### config.mk
export PLATFORM = asap7
export DESIGN_NAME = draw_scheduler
export DESIGN_NICKNAME = d
export VERILOG_FILES = /design/src/rtl/draw_scheduler_pkg.sv /design/src/rtl/draw_chan_mux.sv /design/src/rtl/draw_scheduler.sv
export SDC_FILE = /design/constraint.sdc
export NUM_CORES = 1
export LEC_CHECK = 0
export BUFFER_PORTS_ARGS = -buffer_cell BUFx2_ASAP7_75t_R
export CAP_MARGIN = 30
export CORE_ASPECT_RATIO = 1.1
export CORE_MARGIN = 1
export CORE_UTILIZATION = 50
export CORNER = WC
export CTS_BUF_LIST = BUFx4_ASAP7_75t_R BUFx8_ASAP7_75t_R
export CTS_CLUSTER_SIZE = 40
export DETAILED_ROUTE_END_ITERATION = 12
export PLACE_DENSITY = 0.84
export RECOVER_POWER = 100
export SYNTH_ARGS = -nofsm -noshare
export SYNTH_HDL_FRONTEND = slang
export SYNTH_SLANG_ARGS = --single-unit
### constraint.sdc
# times in ps, capacitances in fF
create_clock -name clk -period 1330 [get_ports clk]
set_input_delay 133 -clock clk [delete_from_list [all_inputs] [get_ports clk]]
set_output_delay 133 -clock clk [all_outputs]
set_load 1 [all_outputs]
### src/rtl/draw_scheduler_pkg.sv
// rtl/draw_scheduler_pkg.sv - shared state encoding and constants for the draw scheduler
package draw_scheduler_pkg;

    typedef enum logic [2:0] {
        S_IDLE     = 3'd0,
        S_START    = 3'd1,
        S_WAIT     = 3'd2,
        S_NEXT     = 3'd3,
        S_INC      = 3'd4,
        S_INC_WAIT = 3'd5,
        S_FLIP     = 3'd6
    } state_t;

    localparam int LOGIC_DLY_DEF = 12;

    // Erase colour; truncated to the colour width at the point of use.
    localparam logic [31:0] BLACK = 32'd0;

endpackage

### src/rtl/draw_chan_mux.sv
// rtl/draw_chan_mux.sv - selects the active drawer's pixel stream and forces black in the erase pass
module draw_chan_mux
    import draw_scheduler_pkg::*;
#(
    parameter int NCH = 3,
    parameter int XW  = 10,
    parameter int YW  = 10,
    parameter int CW  = 3,
    parameter int AW  = 2
) (
    input  logic [AW-1:0]     sel,
    input  logic              iscolour,
    input  logic              wr_gate,
    input  logic [NCH*XW-1:0] ch_x,
    input  logic [NCH*YW-1:0] ch_y,
    input  logic [NCH*CW-1:0] ch_colour,
    input  logic [NCH-1:0]    ch_wr,
    output logic [XW-1:0]     x,
    output logic [YW-1:0]     y,
    output logic [CW-1:0]     colour,
    output logic              wr
);

    logic [CW-1:0] sel_colour;
    logic          sel_wr;

    always_comb begin
        x          = '0;
        y          = '0;
        sel_colour = '0;
        sel_wr     = 1'b0;
        for (int i = 0; i < NCH; i++) begin
            if (sel == AW'(i)) begin
                x          = ch_x[i*XW +: XW];
                y          = ch_y[i*YW +: YW];
                sel_colour = ch_colour[i*CW +: CW];
                sel_wr     = ch_wr[i];
            end
        end
        colour = iscolour ? sel_colour : BLACK[CW-1:0];
        wr     = wr_gate & sel_wr;
    end

endmodule

### src/rtl/draw_scheduler.sv
// rtl/draw_scheduler.sv - per-frame erase/logic/colour sequencer over NCH draw engines
module draw_scheduler
    import draw_scheduler_pkg::*;
#(
    parameter int NCH       = 3,
    parameter int XW        = 10,
    parameter int YW        = 10,
    parameter int CW        = 3,
    parameter int TOW       = 20,
    parameter int LOGIC_DLY = LOGIC_DLY_DEF,
    localparam int AW       = (NCH > 1) ? $clog2(NCH) : 1
) (
    input  logic               clk,
    input  logic               reset,
    input  logic               frame_tick,
    input  logic [NCH-1:0]     erase_mask,
    input  logic [NCH*TOW-1:0] ch_timeout,
    input  logic [NCH-1:0]     ch_done,
    input  logic [NCH*XW-1:0]  ch_x,
    input  logic [NCH*YW-1:0]  ch_y,
    input  logic [NCH*CW-1:0]  ch_colour,
    input  logic [NCH-1:0]     ch_wr,
    output logic [NCH-1:0]     ch_go,
    output logic [XW-1:0]      x,
    output logic [YW-1:0]      y,
    output logic [CW-1:0]      colour,
    output logic               writeEn,
    output logic               iscolour,
    output logic               inc_enable,
    output logic [AW-1:0]      active_ch,
    output logic               busy,
    output logic               overrun
);

    state_t         state_q, state_d;
    logic [AW-1:0]  active_q, active_d;
    logic           iscolour_q, iscolour_d;
    logic [TOW-1:0] cnt_q, cnt_d;
    logic           overrun_q;

    logic [NCH-1:0] pass_mask;
    logic           first_found, next_found;
    logic [AW-1:0]  first_idx, next_idx;
    logic [TOW-1:0] cur_timeout;
    logic           cur_done;
    logic [TOW-1:0] cnt_inc;
    logic           wait_exit;

    // Masking only applies to the erase pass; every channel paints in the colour pass.
    always_comb begin
        pass_mask   = iscolour_q ? '0 : erase_mask;
        first_found = 1'b0;
        first_idx   = '0;
        next_found  = 1'b0;
        next_idx    = '0;
        for (int i = NCH - 1; i >= 0; i--) begin
            if (!pass_mask[i]) begin
                first_found = 1'b1;
                first_idx   = AW'(i);
                if (i > int'(active_q)) begin
                    next_found = 1'b1;
                    next_idx   = AW'(i);
                end
            end
        end
    end

    always_comb begin
        cur_timeout = '0;
        cur_done    = 1'b0;
        for (int i = 0; i < NCH; i++) begin
            if (active_q == AW'(i)) begin
                cur_timeout = ch_timeout[i*TOW +: TOW];
                cur_done    = ch_done[i];
            end
        end
    end

    assign cnt_inc   = (cnt_q == '1) ? cnt_q : cnt_q + TOW'(1);
    // A done pulse wins over a simultaneous timeout; both simply leave S_WAIT.
    assign wait_exit = cur_done ||
                       ((cur_timeout != '0) && (cnt_q == cur_timeout - TOW'(1)));

    always_comb begin
        state_d    = state_q;
        active_d   = active_q;
        iscolour_d = iscolour_q;
        cnt_d      = cnt_q;
        case (state_q)
            S_IDLE: begin
                if (frame_tick) begin
                    if (first_found) begin
                        active_d = first_idx;
                        state_d  = S_START;
                    end else begin
                        state_d  = S_INC;
                    end
                end
            end
            S_START: begin
                cnt_d   = '0;
                state_d = S_WAIT;
            end
            S_WAIT: begin
                cnt_d = cnt_inc;
                if (wait_exit) begin
                    state_d = S_NEXT;
                end
            end
            S_NEXT: begin
                if (next_found) begin
                    active_d = next_idx;
                    state_d  = S_START;
                end else begin
                    state_d  = iscolour_q ? S_FLIP : S_INC;
                end
            end
            S_INC: begin
                cnt_d   = '0;
                state_d = S_INC_WAIT;
            end
            S_INC_WAIT: begin
                cnt_d = cnt_inc;
                if (cnt_q >= TOW'(LOGIC_DLY - 1)) begin
                    state_d = S_FLIP;
                end
            end
            S_FLIP: begin
                iscolour_d = !iscolour_q;
                active_d   = '0;
                state_d    = iscolour_q ? S_IDLE : S_START;
            end
            default: begin
                state_d = S_IDLE;
            end
        endcase
    end

    always_ff @(posedge clk) begin
        if (reset) begin
            state_q    <= S_IDLE;
            active_q   <= '0;
            iscolour_q <= 1'b0;
            cnt_q      <= '0;
            overrun_q  <= 1'b0;
        end else begin
            state_q    <= state_d;
            active_q   <= active_d;
            iscolour_q <= iscolour_d;
            cnt_q      <= cnt_d;
            if (frame_tick && (state_q != S_IDLE)) begin
                overrun_q <= 1'b1;
            end
        end
    end

    // Start pulses are suppressed while reset is held so a reset cannot launch a drawer.
    always_comb begin
        ch_go = '0;
        for (int i = 0; i < NCH; i++) begin
            if ((state_q == S_START) && !reset && (active_q == AW'(i))) begin
                ch_go[i] = 1'b1;
            end
        end
    end

    assign inc_enable = (state_q == S_INC) && !reset;
    assign busy       = (state_q != S_IDLE);
    assign iscolour   = iscolour_q;
    assign active_ch  = active_q;
    assign overrun    = overrun_q;

    draw_chan_mux #(
        .NCH (NCH),
        .XW  (XW),
        .YW  (YW),
        .CW  (CW),
        .AW  (AW)
    ) u_mux (
        .sel       (active_q),
        .iscolour  (iscolour_q),
        .wr_gate   (state_q == S_WAIT),
        .ch_x      (ch_x),
        .ch_y      (ch_y),
        .ch_colour (ch_colour),
        .ch_wr     (ch_wr),
        .x         (x),
        .y         (y),
        .colour    (colour),
        .wr        (writeEn)
    );

endmodule

# After elaboration in Yosys (flattened, before gate mapping)
# Index checks and enable logic that the tools add are counted.
# Widths: inputs -> output; s select.
[word_totals]
reg_bits = 27
latch_bits = 0
ram_bits = 0
romBits = 0
in_bits = 141
word_cells = 99
memories = 0
[op_classes]
add_sub_neg = 2
multipliers = 0
n_div = 0
magnitude_cmp = 3
eq_ne = 16
shift = 0
n_mux = 51
n_bitwise = 1
n_reduce_logical = 21
[ops]
columns = ["op", "count"]
rows = [
  ["$mux 20", 4],
  ["$mux 10", 6],
  ["$pmux 20 s2", 1],
  ["$mux 3", 10],
  ["$mux 2", 11],
  ["$pmux 3 s7", 1],
  ["$add 20x1->20 const B", 1],
  ["$eq 20x20->1", 1],
  ["$eq 20x20->1 const B", 1],
  ["$ge 20x4->1 const B", 1],
  ["$reduce_bool 20->1", 1],
  ["$sub 20x1->20 const B", 1],
  ["$mux 1", 17],
  ["$ne 2x2->1 const B", 6],
  ["$eq 3x3->1 const B", 3],
  ["$logic_and 1x1->1", 7],
  ["$eq 3x2->1 const B", 2],
  ["$pmux 2 s3", 1],
  ["$reduce_bool 3->1", 2],
  ["$reduce_and 4->1", 1],
  ["$reduce_or 2->1", 2],
  ["$eq 3x1->1 const B", 1],
  ["$logic_not 3->1", 1],
  ["$reduce_and 3->1", 1],
  ["other kinds (10)", 11],
]

# Longest topological paths before layout
# Gate-level depths: netlist (run 1).
[logic_depth]
depth_word = 10
ltp_mapped = 14

# Modules after synthesis
# A second synthesis (run 1) with hierarchy kept.
[hier_totals]
hier_cells = 439
hier_area_um2 = 50.811
[by_module_without_submodules]
columns = ["mod", "instances", "cells_per_inst", "area_per_inst_um2", "seq_area_each_um2"]
rows = [
  ["draw_scheduler", 1, 347, 41.495, 7.873],
  ["draw_chan_mux", 1, 92, 9.317, 0.000],
]

# Worst setup path after synthesis (run 1)
# No wires, ideal clock.
[synth_path]
kind = "input-to-reg"
start = "input port ch_timeout[0]"
end = "register state_q[0]"
arrival_time_ps = 694.0
slack_ps = 609.1
cell_stages = 13
path_buffers = 2
path_cell_list = "AND2x2 -> AO21x1 -> AO22x1 -> OR5x1 -> BUFx6f -> OR4x2 -> OR3x1 -> XNOR2x1 -> AND4x1 -> AO31x2 -> AO21x1 -> OA211x2 -> BUFx6f"
[synth_via]
elab_chain_cells = 9
[synth_lines]
columns = ["element", "line", "rtl"]
rows = [
  ["start: declaration", "draw_scheduler.sv:17", "input logic [NCH*TOW-1:0] ch_timeout,"],
  ["$mux 20 (*) (3 in a row)", "draw_scheduler.sv:72", "if (active_q == AW'(i)) begin"],
  ["$sub 20x1->20", "draw_scheduler.sv:82", "((cur_timeout != '0) && (cnt_q == cur_timeout - TOW'(1)));"],
  ["$eq 20x20->1", "draw_scheduler.sv:82", ""],
  ["$logic_and 1x1->1 (*)", "draw_scheduler.sv:82", ""],
  ["$logic_or 1x1->1 (*)", "draw_scheduler.sv:81", "assign wait_exit = cur_done ||"],
  ["$ne 2x2->1 (no line) (*)", "--", ""],
  ["$reduce_and 3->1 (no line) (*)", "--", ""],
  ["end signal: assignment", "draw_scheduler.sv:147", "state_q <= state_d;"],
  ["end: declaration", "draw_scheduler.sv:35", "state_t state_q, state_d;"],
]
# Every way passes the cells marked *; elsewhere a longest branch is shown, timed or not.
# A chain may end at the register's enable or synchronous reset.

# Worst setup path in the final report (run 1)
[layout_path]
start = "register active_q[0], in the netlist active_ch[0]"
end = "register state_q[2]"
[layout_via]
elab_chain_cells = 10
[layout_lines]
columns = ["element", "line", "rtl"]
rows = [
  ["start: declaration", "draw_scheduler.sv:36", "logic [AW-1:0] active_q, active_d;"],
  ["start signal: assignment", "draw_scheduler.sv:148", "active_q <= active_d;"],
  ["$logic_not 2->1", "draw_scheduler.sv:72", ""],
  ["$mux 20 (3 in a row)", "draw_scheduler.sv:72", ""],
  ["$sub 20x1->20", "draw_scheduler.sv:82", ""],
  ["$eq 20x20->1", "draw_scheduler.sv:82", ""],
  ["$logic_and 1x1->1", "draw_scheduler.sv:82", ""],
  ["$logic_or 1x1->1", "draw_scheduler.sv:81", ""],
  ["$ne 2x2->1 (no line)", "--", ""],
  ["$reduce_and 3->1 (no line)", "--", ""],
]
# Several ways; a longest one is shown, not always the timed one.

==> results.json, run 1 <==
{
  "cts_post_setup_buffers_inserted": 0,
  "path_cells": "INVx1 > AO21x1 > AO22x1 > OR5x1 > OR4x2 > OR3x1 > XNOR2x1 > AND4x1 > AO31x2 > AO21x1 > OA211x2",
  "synth_sequential_area_ratio": 0.162,
  "design.die.area_um2": 141,
  "destination_of_the_worst_register_to_register_timing_path": "state_q[2]$_SDFFE_PP0P_",
  "timing.final.crit_period_ps": 870,
  "crit_path_end": "state_q[2]$_SDFFE_PP0P_",
  "final_net_count": 714,
  "cp_data_required_time_ps": 1393,
  "grt.total_usage": 0.111,
  "post_cts.resized_instances": 0,
  "synthXorXnorAreaFrac": 0.119,
  "violations": "slew limit",
  "synth_adder_area_share": 0.00270,
  "p_leak_nw": 717,
  "first_global_vias": 4493,
  "synth_async_sr_flop_share": 0,
  "synth.ff_latch_count": 27,
  "timing.reg2reg.setup_slack_ps": 460,
  "wirelength_per_cell_um": 2.00,
  "cts_num_sinks": 27,
  "worst_skew_pair_later_pin_latency_ps": 78,
  "critical_path_arrival_ps": 934,
  "std_cell_rows": 38,
  "dp.final_hpwl_um": 1080,
  "timing.setup.tns_ps": 0,
  "critPathSlowestCell": "INVx1",
  "dominant_combinational_cell_family_by_area_after_synthesis": "simple AND/OR/NAND/NOR gates",
  "cap_violations": 0,
  "vias": 4561,
  "clockBufferDepth": 2,
  "report.final.hold_viol_count": 0,
  "worst_path_most_repeated_cell": "AO21x1",
  "clock.fmax_mhz": 1150,
  "setup.worst_path.start": "active_ch[0]$_SDFFE_PP0P_",
  "vias_per_cell": 7.04,
  "synth_cell_types": 39,
  "regToRegStartpoint": "active_ch[0]$_SDFFE_PP0P_",
  "grt_start_max_net_pins": 52,
  "worst-r2r-cell-count": 11,
  "timing.final.crit_share": 0.654,
  "antenna_cells": 0,
  "clk_root_buffer_cell": "BUFx4",
  "power.ir.vdd_worst_v": 0.000616,
  "worst-setup-path-type": "flop to flop",
  "drt_drc_violations_left": 0,
  "postRouteAntennaNets": 0,
  "timing.hold.worst.class": "input pin to flop",
  "netlist_area_um2": 48.6,
  "yosys.area_share.simple": 0.322,
  "htree_num_levels": 1,
  "postSynthCellCount": 424,
  "io_buffers": 173,
  "synth.net_count": 565,
  "power-per-cell-area_nw_per_um2": 1640,
  "fraction_of_layout_cells_with_a_size_suffix_above_1": 0.561,
  "ys_dominant_reg_cell": "DFFHQNx1",
  "routabilityCongestion": 0.616,
  "cts-buffers-inserted": 3,
  "post_synthesis_compound_gate_area_fraction": 0.318,
  "area.growth.synth_to_final_pct": 26.2,
  "ios": 174,
  "first_drt_pass_iteration_count": 4,
  "hold_buffers": 0,
  "synth.area.top_cells": "DFFHQNx1 16%, AND2x2 12%, AO22x1 12%",
  "cts_tree": "built",
  "nature_of_the_critical_path_endpoint": "flop",
  "status": "complete, but fails checks",
  "aggregate_global_routing_overflow": 0,
  "initial_utilization": 0.507,
  "worst_path_largest_cell_delay_ps": 159,
  "crit_path_start_kind": "flop",
  "fp.dieH_um": 12.3,
  "timing_max_transition_violations_final": 49,
  "critical_path_peak_fanout": 48,
  "synth_largest_area_cell": "DFFHQNx1",
  "clock_skew_ps": 4.88,
  "max_slew.worst_pin.slew_ps": 480,
  "drt_first_iter_violations": 125,
  "rsz0062_at_grt": "false",
  "max_slew_margin": -0.501,
  "clock_pin_slew_of_the_registers_on_the_worst_case_setup_and_hold_paths_ps": 42,
  "global_route_wire_length_before_repair_um": 2080,
  "final-setup-viol-count": 0,
  "avgSynthCellArea_um2": 0.115,
  "yosys_warnings": 1,
  "synth.top_cell.area_share": 0.162,
  "fin_hold_ws_ps": 76.2,
  "coreArea_um2": 95.8,
  "drt-total-wl_um": 1300,
  "fp.dieW_um": 11.4
}
per-layer routing:
metal,routed length [µm],track usage
M7,0,0
M2,429,0.219
M5,82,0.0421
M6,0,0
M3,585,0.217
M4,197,0.0669
power breakdown:
| group | internal, W | switching, W | leakage [nW] |
|---|---|---|---|
| combinational | 0.0000361 | 0.0000290 | 641 |
| sequential | 0.0000216 | 0.00000323 | 69.4 |
| clock | 0.00000425 | 0.00000552 | 6.60 |
Yosys cell counts, types with 2 or more instances:
cell type  instances
NOR2x1            16
AOI21x1            2
NOR3x1             2
NAND2x1           10
BUFx3              2
AO22x1            43
AND4x1             6
AND2x2            65
OR5x1              2
OR2x2             13
DFFHQNx1          27
AO22x2             2
OR3x1             18
INVx3              2
AO21x1            53
OA211x2           10
XNOR2x2           16
AND3x1            17
OAI22x1            2
OA21x2             8
AO32x1             2
XOR2x2            19
OAI21x1            7
AND5x1             6
BUFx2             24
BUFx6f             5
OA22x2             3
OR4x1             12
INVx1             20
through the flow:
stage | std cells | cell area (µm²) | worst slack, ps | total power [W] | utilization
2_1_floorplan | 424 | 48.6 | 609 | 0.0000795 | -
3_3_place_gp | 644 | 61.0 | 492 | 0.0000903 | 0.636
3_5_place_dp | 644 | 61.0 | 480 | 0.0000910 | 0.636
4_1_cts | 648 | 61.4 | 481 | 0.000100 | 0.640
5_1_grt | 648 | 61.3 | 432 | 0.000105 | 0.640
6_report | 648 | 61.3 | 460 | 0.000101 | 0.640
critical path, delay by kind of cell, from the launching register on:
kind / cells / cell delay [ps]
simple gates: 4 / 325
xor+xnor: 1 / 21
buf+inv: 1 / 159
compound gates: 5 / 247
flops: 1 / 91
worst min path at each step:
stage,startpoint,to,cells after the start,slack [ps]
2_1_floorplan,overrun$_SDFFE_PP0P_,overrun$_SDFFE_PP0P_,2,95
3_3_place_gp,overrun$_SDFFE_PP0P_,overrun$_SDFFE_PP0P_,2,99
3_5_place_dp,overrun$_SDFFE_PP0P_,overrun$_SDFFE_PP0P_,2,100
4_1_cts,reset,overrun$_SDFFE_PP0P_,2,76
5_1_grt,reset,overrun$_SDFFE_PP0P_,2,76
6_report,reset,overrun$_SDFFE_PP0P_,2,76
placed cells by master, fill, tap and decap left out, types with 2 or more instances in the layout:
cell type / synthesis / final
NAND2x1: 10 / 10
BUFx2: 24 / 175
AND2x2: 65 / 65
DFFHQNx1: 27 / 26
AND4x1: 6 / 6
OAI21x1: 7 / 7
AO22x1: 43 / 43
OAI22x1: 2 / 2
AO32x1: 2 / 2
OR4x1: 12 / 12
AO21x1: 53 / 53
AO22x2: 2 / 2
OA22x2: 3 / 3
INVx1: 20 / 21
OR3x1: 18 / 18
AOI21x1: 2 / 2
NOR3x1: 2 / 2
AND3x1: 17 / 17
XOR2x2: 19 / 19
OR2x2: 13 / 13
XNOR2x2: 16 / 16
OR5x1: 2 / 2
OA21x2: 8 / 8
NOR2x1: 16 / 16
OA211x2: 10 / 10
AND5x1: 6 / 6
BUFx4: 0 / 4
registers in the layout, summed over array words and instances, names as in the netlist:
name and cells:
state_q 3, active_ch 2, iscolour 1, cnt_q 20, overrun 1
kinds of logic (layout without fill, tap and decap cells):
group,Yosys count,count (layout)
flops,27,27
compound gates,137,137
simple gates,170,170
buf+inv,53,201
fa+ha+maj,1,1
xor+xnor,36,36
cell type report:
class	count	area, µm²
tap	76	2.22
fill	524	34.5
inverter	22	0.991
multi-input combinational	344	37.1
sequential	27	7.89
clock buffer	4	0.408
timing repair buffer	175	12.8
Power figures use the tool's default switching activity.
==> run 2: changes to the inputs <==
--- a/config.mk
+++ b/config.mk
@@ -5,16 +5,17 @@
 export SDC_FILE = /design/constraint.sdc
 export NUM_CORES = 1
 export LEC_CHECK = 0
+export ABC_AREA = 1
 export BUFFER_PORTS_ARGS = -buffer_cell BUFx2_ASAP7_75t_R
 export CAP_MARGIN = 30
 export CORE_ASPECT_RATIO = 1.1
 export CORE_MARGIN = 1
-export CORE_UTILIZATION = 50
+export CORE_UTILIZATION = 49
 export CORNER = WC
 export CTS_BUF_LIST = BUFx4_ASAP7_75t_R BUFx8_ASAP7_75t_R
 export CTS_CLUSTER_SIZE = 40
 export DETAILED_ROUTE_END_ITERATION = 12
-export PLACE_DENSITY = 0.84
+export PLACE_DENSITY = 0.8
 export RECOVER_POWER = 100
 export SYNTH_ARGS = -nofsm -noshare
 export SYNTH_HDL_FRONTEND = slang
==> constraint.sdc (replaced) <==
# times in ps, capacitances in fF
create_clock -name clk -period 710 [get_ports clk]
set_input_delay 71 -clock clk [delete_from_list [all_inputs] [get_ports clk]]
set_output_delay 71 -clock clk [all_outputs]
set_load 1 [all_outputs]
==> run 2 against run 1 <==
Compared with the run above:
- the run now ends clean
- clock-buffer cell count did not move
- register-to-register slack got worse by 430 ps
- final area increased by 38%
- power increased to 5.2 times the previous value
- clock skew grew 1.0 ps
- cell count grew 29%
- routed wire length up 35%
- non-clock buffer count rose by 21
- die area increased by 39%
- setup slack lost 430 ps
- combinational power rose to 6.9 times the previous value
- synthesized area is 45% higher
- critical path type unchanged
- largest cell class unchanged
- highest routed layer unchanged
==> results.json, run 2 <==
{
  "worst_path_largest_cell_delay_ps": 127,
  "grt_start_max_net_pins": 30,
  "seq_power_share": 0.096,
  "finalWorstSetupSlack_ps": 27.5,
  "most_common_cell_after_layout_fill_and_taps_aside": "BUFx2",
  "max_slew_margin": 0.311,
  "routabilityCongestion": 0.653,
  "largest-register": "cnt_q",
  "clockPowerShare": 0.036,
  "max_slew.worst_pin.slew_ps": 220,
  "initial_utilization": 0.499,
  "cts_tree": "built",
  "dp.final_hpwl_um": 1490,
  "critical_path_arrival_ps": 744,
  "postRouteAntennaNets": 0,
  "antenna_cells": 0,
  "post-synth-top-count-cell": "NAND3x1",
  "drt_drc_violations_left": 0,
  "vias": 5909,
  "pre_cts_ws_ps": 9.64,
  "worst_path_dominant_cell_family": "buffers and inverters",
  "avgSynthCellArea_um2": 0.122,
  "synth.top_cell.area_share": 0.211,
  "synth_sequential_area_ratio": 0.112,
  "clockBufferDepth": 2,
  "report.final.hold_viol_count": 0,
  "wl_m3_um": 858,
  "clock.fmax_mhz": 1470,
  "worst-setup-path-type": "flop to flop",
  "crit_path_start_kind": "flop",
  "first_drt_pass_iteration_count": 4,
  "clock_skew_ps": 5.93,
  "path_buf_inv": 4,
  "timing.hold.worst.class": "input pin to flop",
  "synth_cell_types": 38,
  "first_global_vias": 5764,
  "power.switching_fraction": 0.553,
  "fp.dieW_um": 13.4,
  "net-switching-power_w": 0.000290,
  "routedLengthm2_um": 535,
  "nature_of_the_critical_path_endpoint": "flop",
  "final_net_count": 883,
  "timing_max_transition_violations_final": 0,
  "combinationalPowerShare": 0.868,
  "final-setup-viol-count": 0,
  "global_route_wire_length_before_repair_um": 2750,
  "cts_num_sinks": 27,
  "p_leak_nw": 890,
  "fraction_of_layout_cells_with_a_size_suffix_above_1": 0.379,
  "ys_dominant_reg_cell": "DFFHQNx1",
  "timing.final.crit_share": 0.961,
  "fp.dieH_um": 14.6,
  "power.ir.vdd_worst_v": 0.00270,
  "hold_buffers": 0,
  "htree_num_levels": 1,
  "wirelength_per_cell_um": 2.09,
  "rsz0062_at_grt": "false",
  "worst_skew_pair_later_pin_latency_ps": 81,
  "aggregate_global_routing_overflow": 0,
  "postSynthCellCount": 577,
  "wl_m4_um": 218,
  "synth.area.top_cells": "NAND3x1 21%, DFFHQNx1 11%, NAND2x1 6.6%",
  "timing.setup.tns_ps": 0,
  "clock_pin_slew_of_the_registers_on_the_worst_case_setup_and_hold_paths_ps": 45,
  "timing.final.crit_period_ps": 682,
  "area.growth.synth_to_final_pct": 19.5,
  "clk_root_buffer_cell": "BUFx4",
  "critPathSlowestCell": "DFFHQNx3",
  "coreArea_um2": 142,
  "cp_data_required_time_ps": 771,
  "largest_register_ff_count": 20,
  "design.die.area_um2": 196,
  "vias_per_cell": 7.09,
  "synth_largest_area_cell": "NAND3x1",
  "most-common-layout-cells": "182 x BUFx2, 93 x NAND3x1, 62 x INVx1",
  "synth.net_count": 718,
  "status": "finished, final reports clean",
  "synth_async_sr_flop_share": 0,
  "drt-total-wl_um": 1740,
  "path_cells": "BUFx3 > BUFx5 > NAND2x1 > INVx2 > BUFx2 > AOI221x1 > XOR2x2 > XOR2x2 > AOI21x1 > NAND3x1 > OAI21x1 > NAND2x1 > OA21x2",
  "critical_path_peak_fanout": 29,
  "yosys_warnings": 1,
  "synth.ff_latch_count": 27,
  "std_cell_rows": 46,
  "netlist_area_um2": 70.6,
  "power.internal_w": 0.000234,
  "cap_violations": 0,
  "synth_commonest_cells": "93 x NAND3x1, 63 x INVx1, 53 x NAND2x1",
  "io_buffers": 173,
  "ios": 174,
  "grt.total_usage": 0.107,
  "drt_first_iter_violations": 191,
  "power-per-cell-area_nw_per_um2": 6230,
  "cts-buffers-inserted": 3
}
## run 2: changes by cell type in the layout (fill, tap and decap cells not counted), moves of 31 or more
cell	before	now
AOI21x1	2	33
NAND2x1	10	53
AND2x2	65	16
NOR2x1	16	49
NAND3x1	1	93
AO21x1	53	20
AO22x1	43	4
INVx1	21	62
## run 2: layout make-up
class | count | area, µm²
fillers | 723 | 57.1
multi-input cells | 448 | 55.2
repair buffers | 196 | 15.0
flip-flops and latches | 27 | 7.93
inverters | 66 | 3.13
well taps | 92 | 2.68
clock buffers | 4 | 0.408
## run 2: through the flow
step	cell area [µm²]	util	power [W]	instances	hold WS (ps)
after floorplan	70.6	-	0.000451	577	109
after global placement	83.5	0.590	0.000494	825	120
after detailed placement	83.5	0.590	0.000502	825	120
after CTS	83.9	0.593	0.000520	829	49.8
after global routing	84.4	0.596	0.000549	833	48.7
final	84.4	0.596	0.000526	833	50.0
## run 2: cells by family (layout without fill, tap and decap cells)
logic type / count (synthesis) / count (layout) / share of synthesized area
AND/OR/NAND/NOR: 300 / 300 / 0.524
AO/OA/AOI/OAI: 129 / 129 / 0.215
XOR/XNOR: 19 / 19 / 0.0432
buffers and inverters: 102 / 266 / 0.106
flip-flops: 27 / 27 / 0.112
## run 2: timing repair
item	in CTS	in global routing
gates resized for setup	0	3
setup endpoints to repair	0	3
setup buffers	0	4
## run 2: worst paths after layout
path	from	end	slack, ps	cells past startpoint
max	active_ch[0]$_SDFFE_PP0P_	state_q[1]$_SDFFE_PP0P_	28	13
min	frame_tick	overrun$_SDFFE_PP0P_	50	3
max reg2reg	active_ch[0]$_SDFFE_PP0P_	state_q[1]$_SDFFE_PP0P_	28	13
min reg2reg	overrun$_SDFFE_PP0P_	overrun$_SDFFE_PP0P_	120	3
## run 2: power groups by stage
stage | Combinational, W | Sequential [W] | Clock [W]
2_1_floorplan | 0.000401 | 0.0000502 | 0
3_3_place_gp | 0.000440 | 0.0000545 | 0
3_5_place_dp | 0.000447 | 0.0000546 | 0
4_1_cts | 0.000448 | 0.0000531 | 0.0000193
5_1_grt | 0.000478 | 0.0000507 | 0.0000201
6_report | 0.000456 | 0.0000504 | 0.0000190
## run 2: worst reg2reg max path, delay by kind of cell (launching register included)
family,cells,stage delay (ps)
buffers and inverters,4,202
AO/OA/AOI/OAI,4,134
flip-flops,1,127
XOR/XNOR,2,105
AND/OR/NAND/NOR,3,96
## run 2: metal layers
layer,up-vias,track usage,part of all wire
M1,2316,-,-
M2,3017,0.216,0.31
M3,446,0.229,0.49
M4,130,0.0392,0.13
M5,0,0.0315,0.075
M6,0,0,0
M7,-,0,0
==> run 3: changes to the inputs <==
--- a/config.mk
+++ b/config.mk
@@ -9,7 +9,7 @@
 export BUFFER_PORTS_ARGS = -buffer_cell BUFx2_ASAP7_75t_R
 export CAP_MARGIN = 30
 export CORE_ASPECT_RATIO = 1.1
-export CORE_MARGIN = 1
+export CORE_MARGIN = 3
 export CORE_UTILIZATION = 49
 export CORNER = WC
 export CTS_BUF_LIST = BUFx4_ASAP7_75t_R BUFx8_ASAP7_75t_R
==> constraint.sdc (replaced) <==
# times in ps, capacitances in fF
create_clock -name clk -period 710 [get_ports clk]
set_input_delay 142 -clock clk [delete_from_list [all_inputs] [get_ports clk]]
set_output_delay 142 -clock clk [all_outputs]
set_load 1 [all_outputs]
==> run 3 against run 2 <==
Compared with the run above:
- routed wire length rose by 18%
- sequential power rose by 4.2%
- combinational power fell by 2%
- die area rose by 65%
- final area fell by 0.69%
- critical endpoint is now colour[2]
==> results.json, run 3 (same netlist as run 2, synthesis figures left out) <==
{
  "wirelength_per_cell_um": 2.49,
  "cp_data_required_time_ps": 568,
  "antenna_cells": 0,
  "report.final.hold_viol_count": 0,
  "routedLengthm2_um": 535,
  "fraction_of_layout_cells_with_a_size_suffix_above_1": 0.381,
  "largest_register_ff_count": 20,
  "drt-total-wl_um": 2060,
  "largest-register": "cnt_q",
  "timing.hold.worst.class": "flop to flop",
  "ios": 174,
  "final_net_count": 880,
  "cts_num_sinks": 27,
  "clockBufferDepth": 2,
  "critical_path_peak_fanout": 37,
  "timing.final.crit_period_ps": 694,
  "power.ir.vdd_worst_v": 0.00248,
  "grt.total_usage": 0.0731,
  "max_slew.worst_pin.slew_ps": 219,
  "timing.setup.tns_ps": 0,
  "final-setup-viol-count": 0,
  "cts_tree": "built",
  "postRouteAntennaNets": 0,
  "critical_path_arrival_ps": 552,
  "clock_pin_slew_of_the_registers_on_the_worst_case_setup_and_hold_paths_ps": 44,
  "routabilityCongestion": 0.603,
  "worst_skew_pair_later_pin_latency_ps": 82,
  "nature_of_the_critical_path_endpoint": "output port",
  "most_common_cell_after_layout_fill_and_taps_aside": "BUFx2",
  "drt_drc_violations_left": 0,
  "fp.dieH_um": 18.6,
  "worst-setup-path-type": "flop to output port",
  "first_global_vias": 5709,
  "timing.final.crit_share": 0.978,
  "grt_start_max_net_pins": 38,
  "std_cell_rows": 45,
  "wl_m4_um": 333,
  "coreArea_um2": 138,
  "max_slew_margin": 0.316,
  "clock.fmax_mhz": 1440,
  "area.growth.synth_to_final_pct": 18.7,
  "clk_root_buffer_cell": "BUFx4",
  "vias_per_cell": 7.08,
  "dp.final_hpwl_um": 1790,
  "p_total_w": 0.000517,
  "timing_max_transition_violations_final": 0,
  "wl_m3_um": 901,
  "p_leak_nw": 876,
  "clock_skew_ps": 7.25,
  "global_route_wire_length_before_repair_um": 3030,
  "vias": 5865,
  "fp.dieW_um": 17.4,
  "rsz0062_at_grt": "true",
  "design.die.area_um2": 324,
  "cap_violations": 0,
  "first_drt_pass_iteration_count": 4,
  "io_buffers": 173,
  "crit_path_start_kind": "flop",
  "htree_num_levels": 1,
  "aggregate_global_routing_overflow": 0,
  "drt_first_iter_violations": 201,
  "n_fill_cell": 707,
  "status": "finished, final reports clean",
  "cts-buffers-inserted": 3,
  "most-common-layout-cells": "186 x BUFx2, 93 x NAND3x1, 62 x INVx1",
  "power-per-cell-area_nw_per_um2": 6170,
  "initial_utilization": 0.510
}
run 3: cell types whose count changed in the layout (fill, tap and decap cells not counted), sizes merged:
| cell | previous run | this run |
|---|---|---|
| BUF | 200 | 196 |
| INV | 66 | 67 |
run 3: area by class of cell:
cell class / count / area (µm²) / area share
clock buffers: 3 / 0.306 / 0.00365
clock inverters: 1 / 0.0875 / 0.00104
inverters: 66 / 3.12 / 0.0372
multi-input cells: 448 / 55.3 / 0.661
flip-flops and latches: 27 / 7.93 / 0.0947
well taps: 90 / 2.62 / 0.0313
repair buffers: 193 / 14.4 / 0.172
run 3: critical path: stages, from the launching register on:
cell and delay (ps):
DFFHQNx3 136, BUFx6f 72, NOR2x2 51, BUFx3 60, AO22x1 51, AO21x1 34
AND2x2 29, BUFx2 31
run 3: worst paths after layout:
kind	startpoint	endpoint	slack, ps	depth (start not counted)
setup / recovery	active_ch[0]$_SDFFE_PP0P_	colour[2]	16	7
hold / removal	overrun$_SDFFE_PP0P_	overrun$_SDFFE_PP0P_	119	3
setup reg to reg	active_ch[1]$_SDFFE_PP0P_	state_q[1]$_SDFFE_PP0P_	19	15
hold reg to reg	overrun$_SDFFE_PP0P_	overrun$_SDFFE_PP0P_	119	3
run 3: timing repair:
action                     in CTS  in global routing
hold buffers                    0                  0
setup endpoints to repair      23                  7
setup buffers                   0                  3
pin swaps                       0                  0
gates resized for setup         4                  3
run 3: report_power, final:
| part | internal, W | switching [W] |
|---|---|---|
| Combinational | 0.000176 | 0.000270 |
| Sequential | 0.0000441 | 0.00000837 |
| Clock | 0.00000661 | 0.0000117 |
| Total | 0.000227 | 0.000290 |
run 3: layer usage:
layer  up-vias  share of wire  global-route usage
M1        2310              -                   -
M2        3001           0.26               0.116
M3         397           0.44               0.137
M4         153           0.16              0.0565
M5           2           0.14              0.0532
M6           2              0                   0
M7           -              0                   0
run 3: through the flow:
step | worst slack [ps] | util | std cells | hold slack (ps) | instance area (µm²)
floorplan | 82.3 | - | 577 | 119 | 70.6
global placement | 23.1 | 0.599 | 821 | 120 | 83.0
detailed placement | 3.25 | 0.599 | 821 | 120 | 83.0
CTS | 0.477 | 0.603 | 825 | 119 | 83.5
global route | -3.71 | 0.605 | 828 | 121 | 83.8
finish | 15.5 | 0.605 | 828 | 119 | 83.8
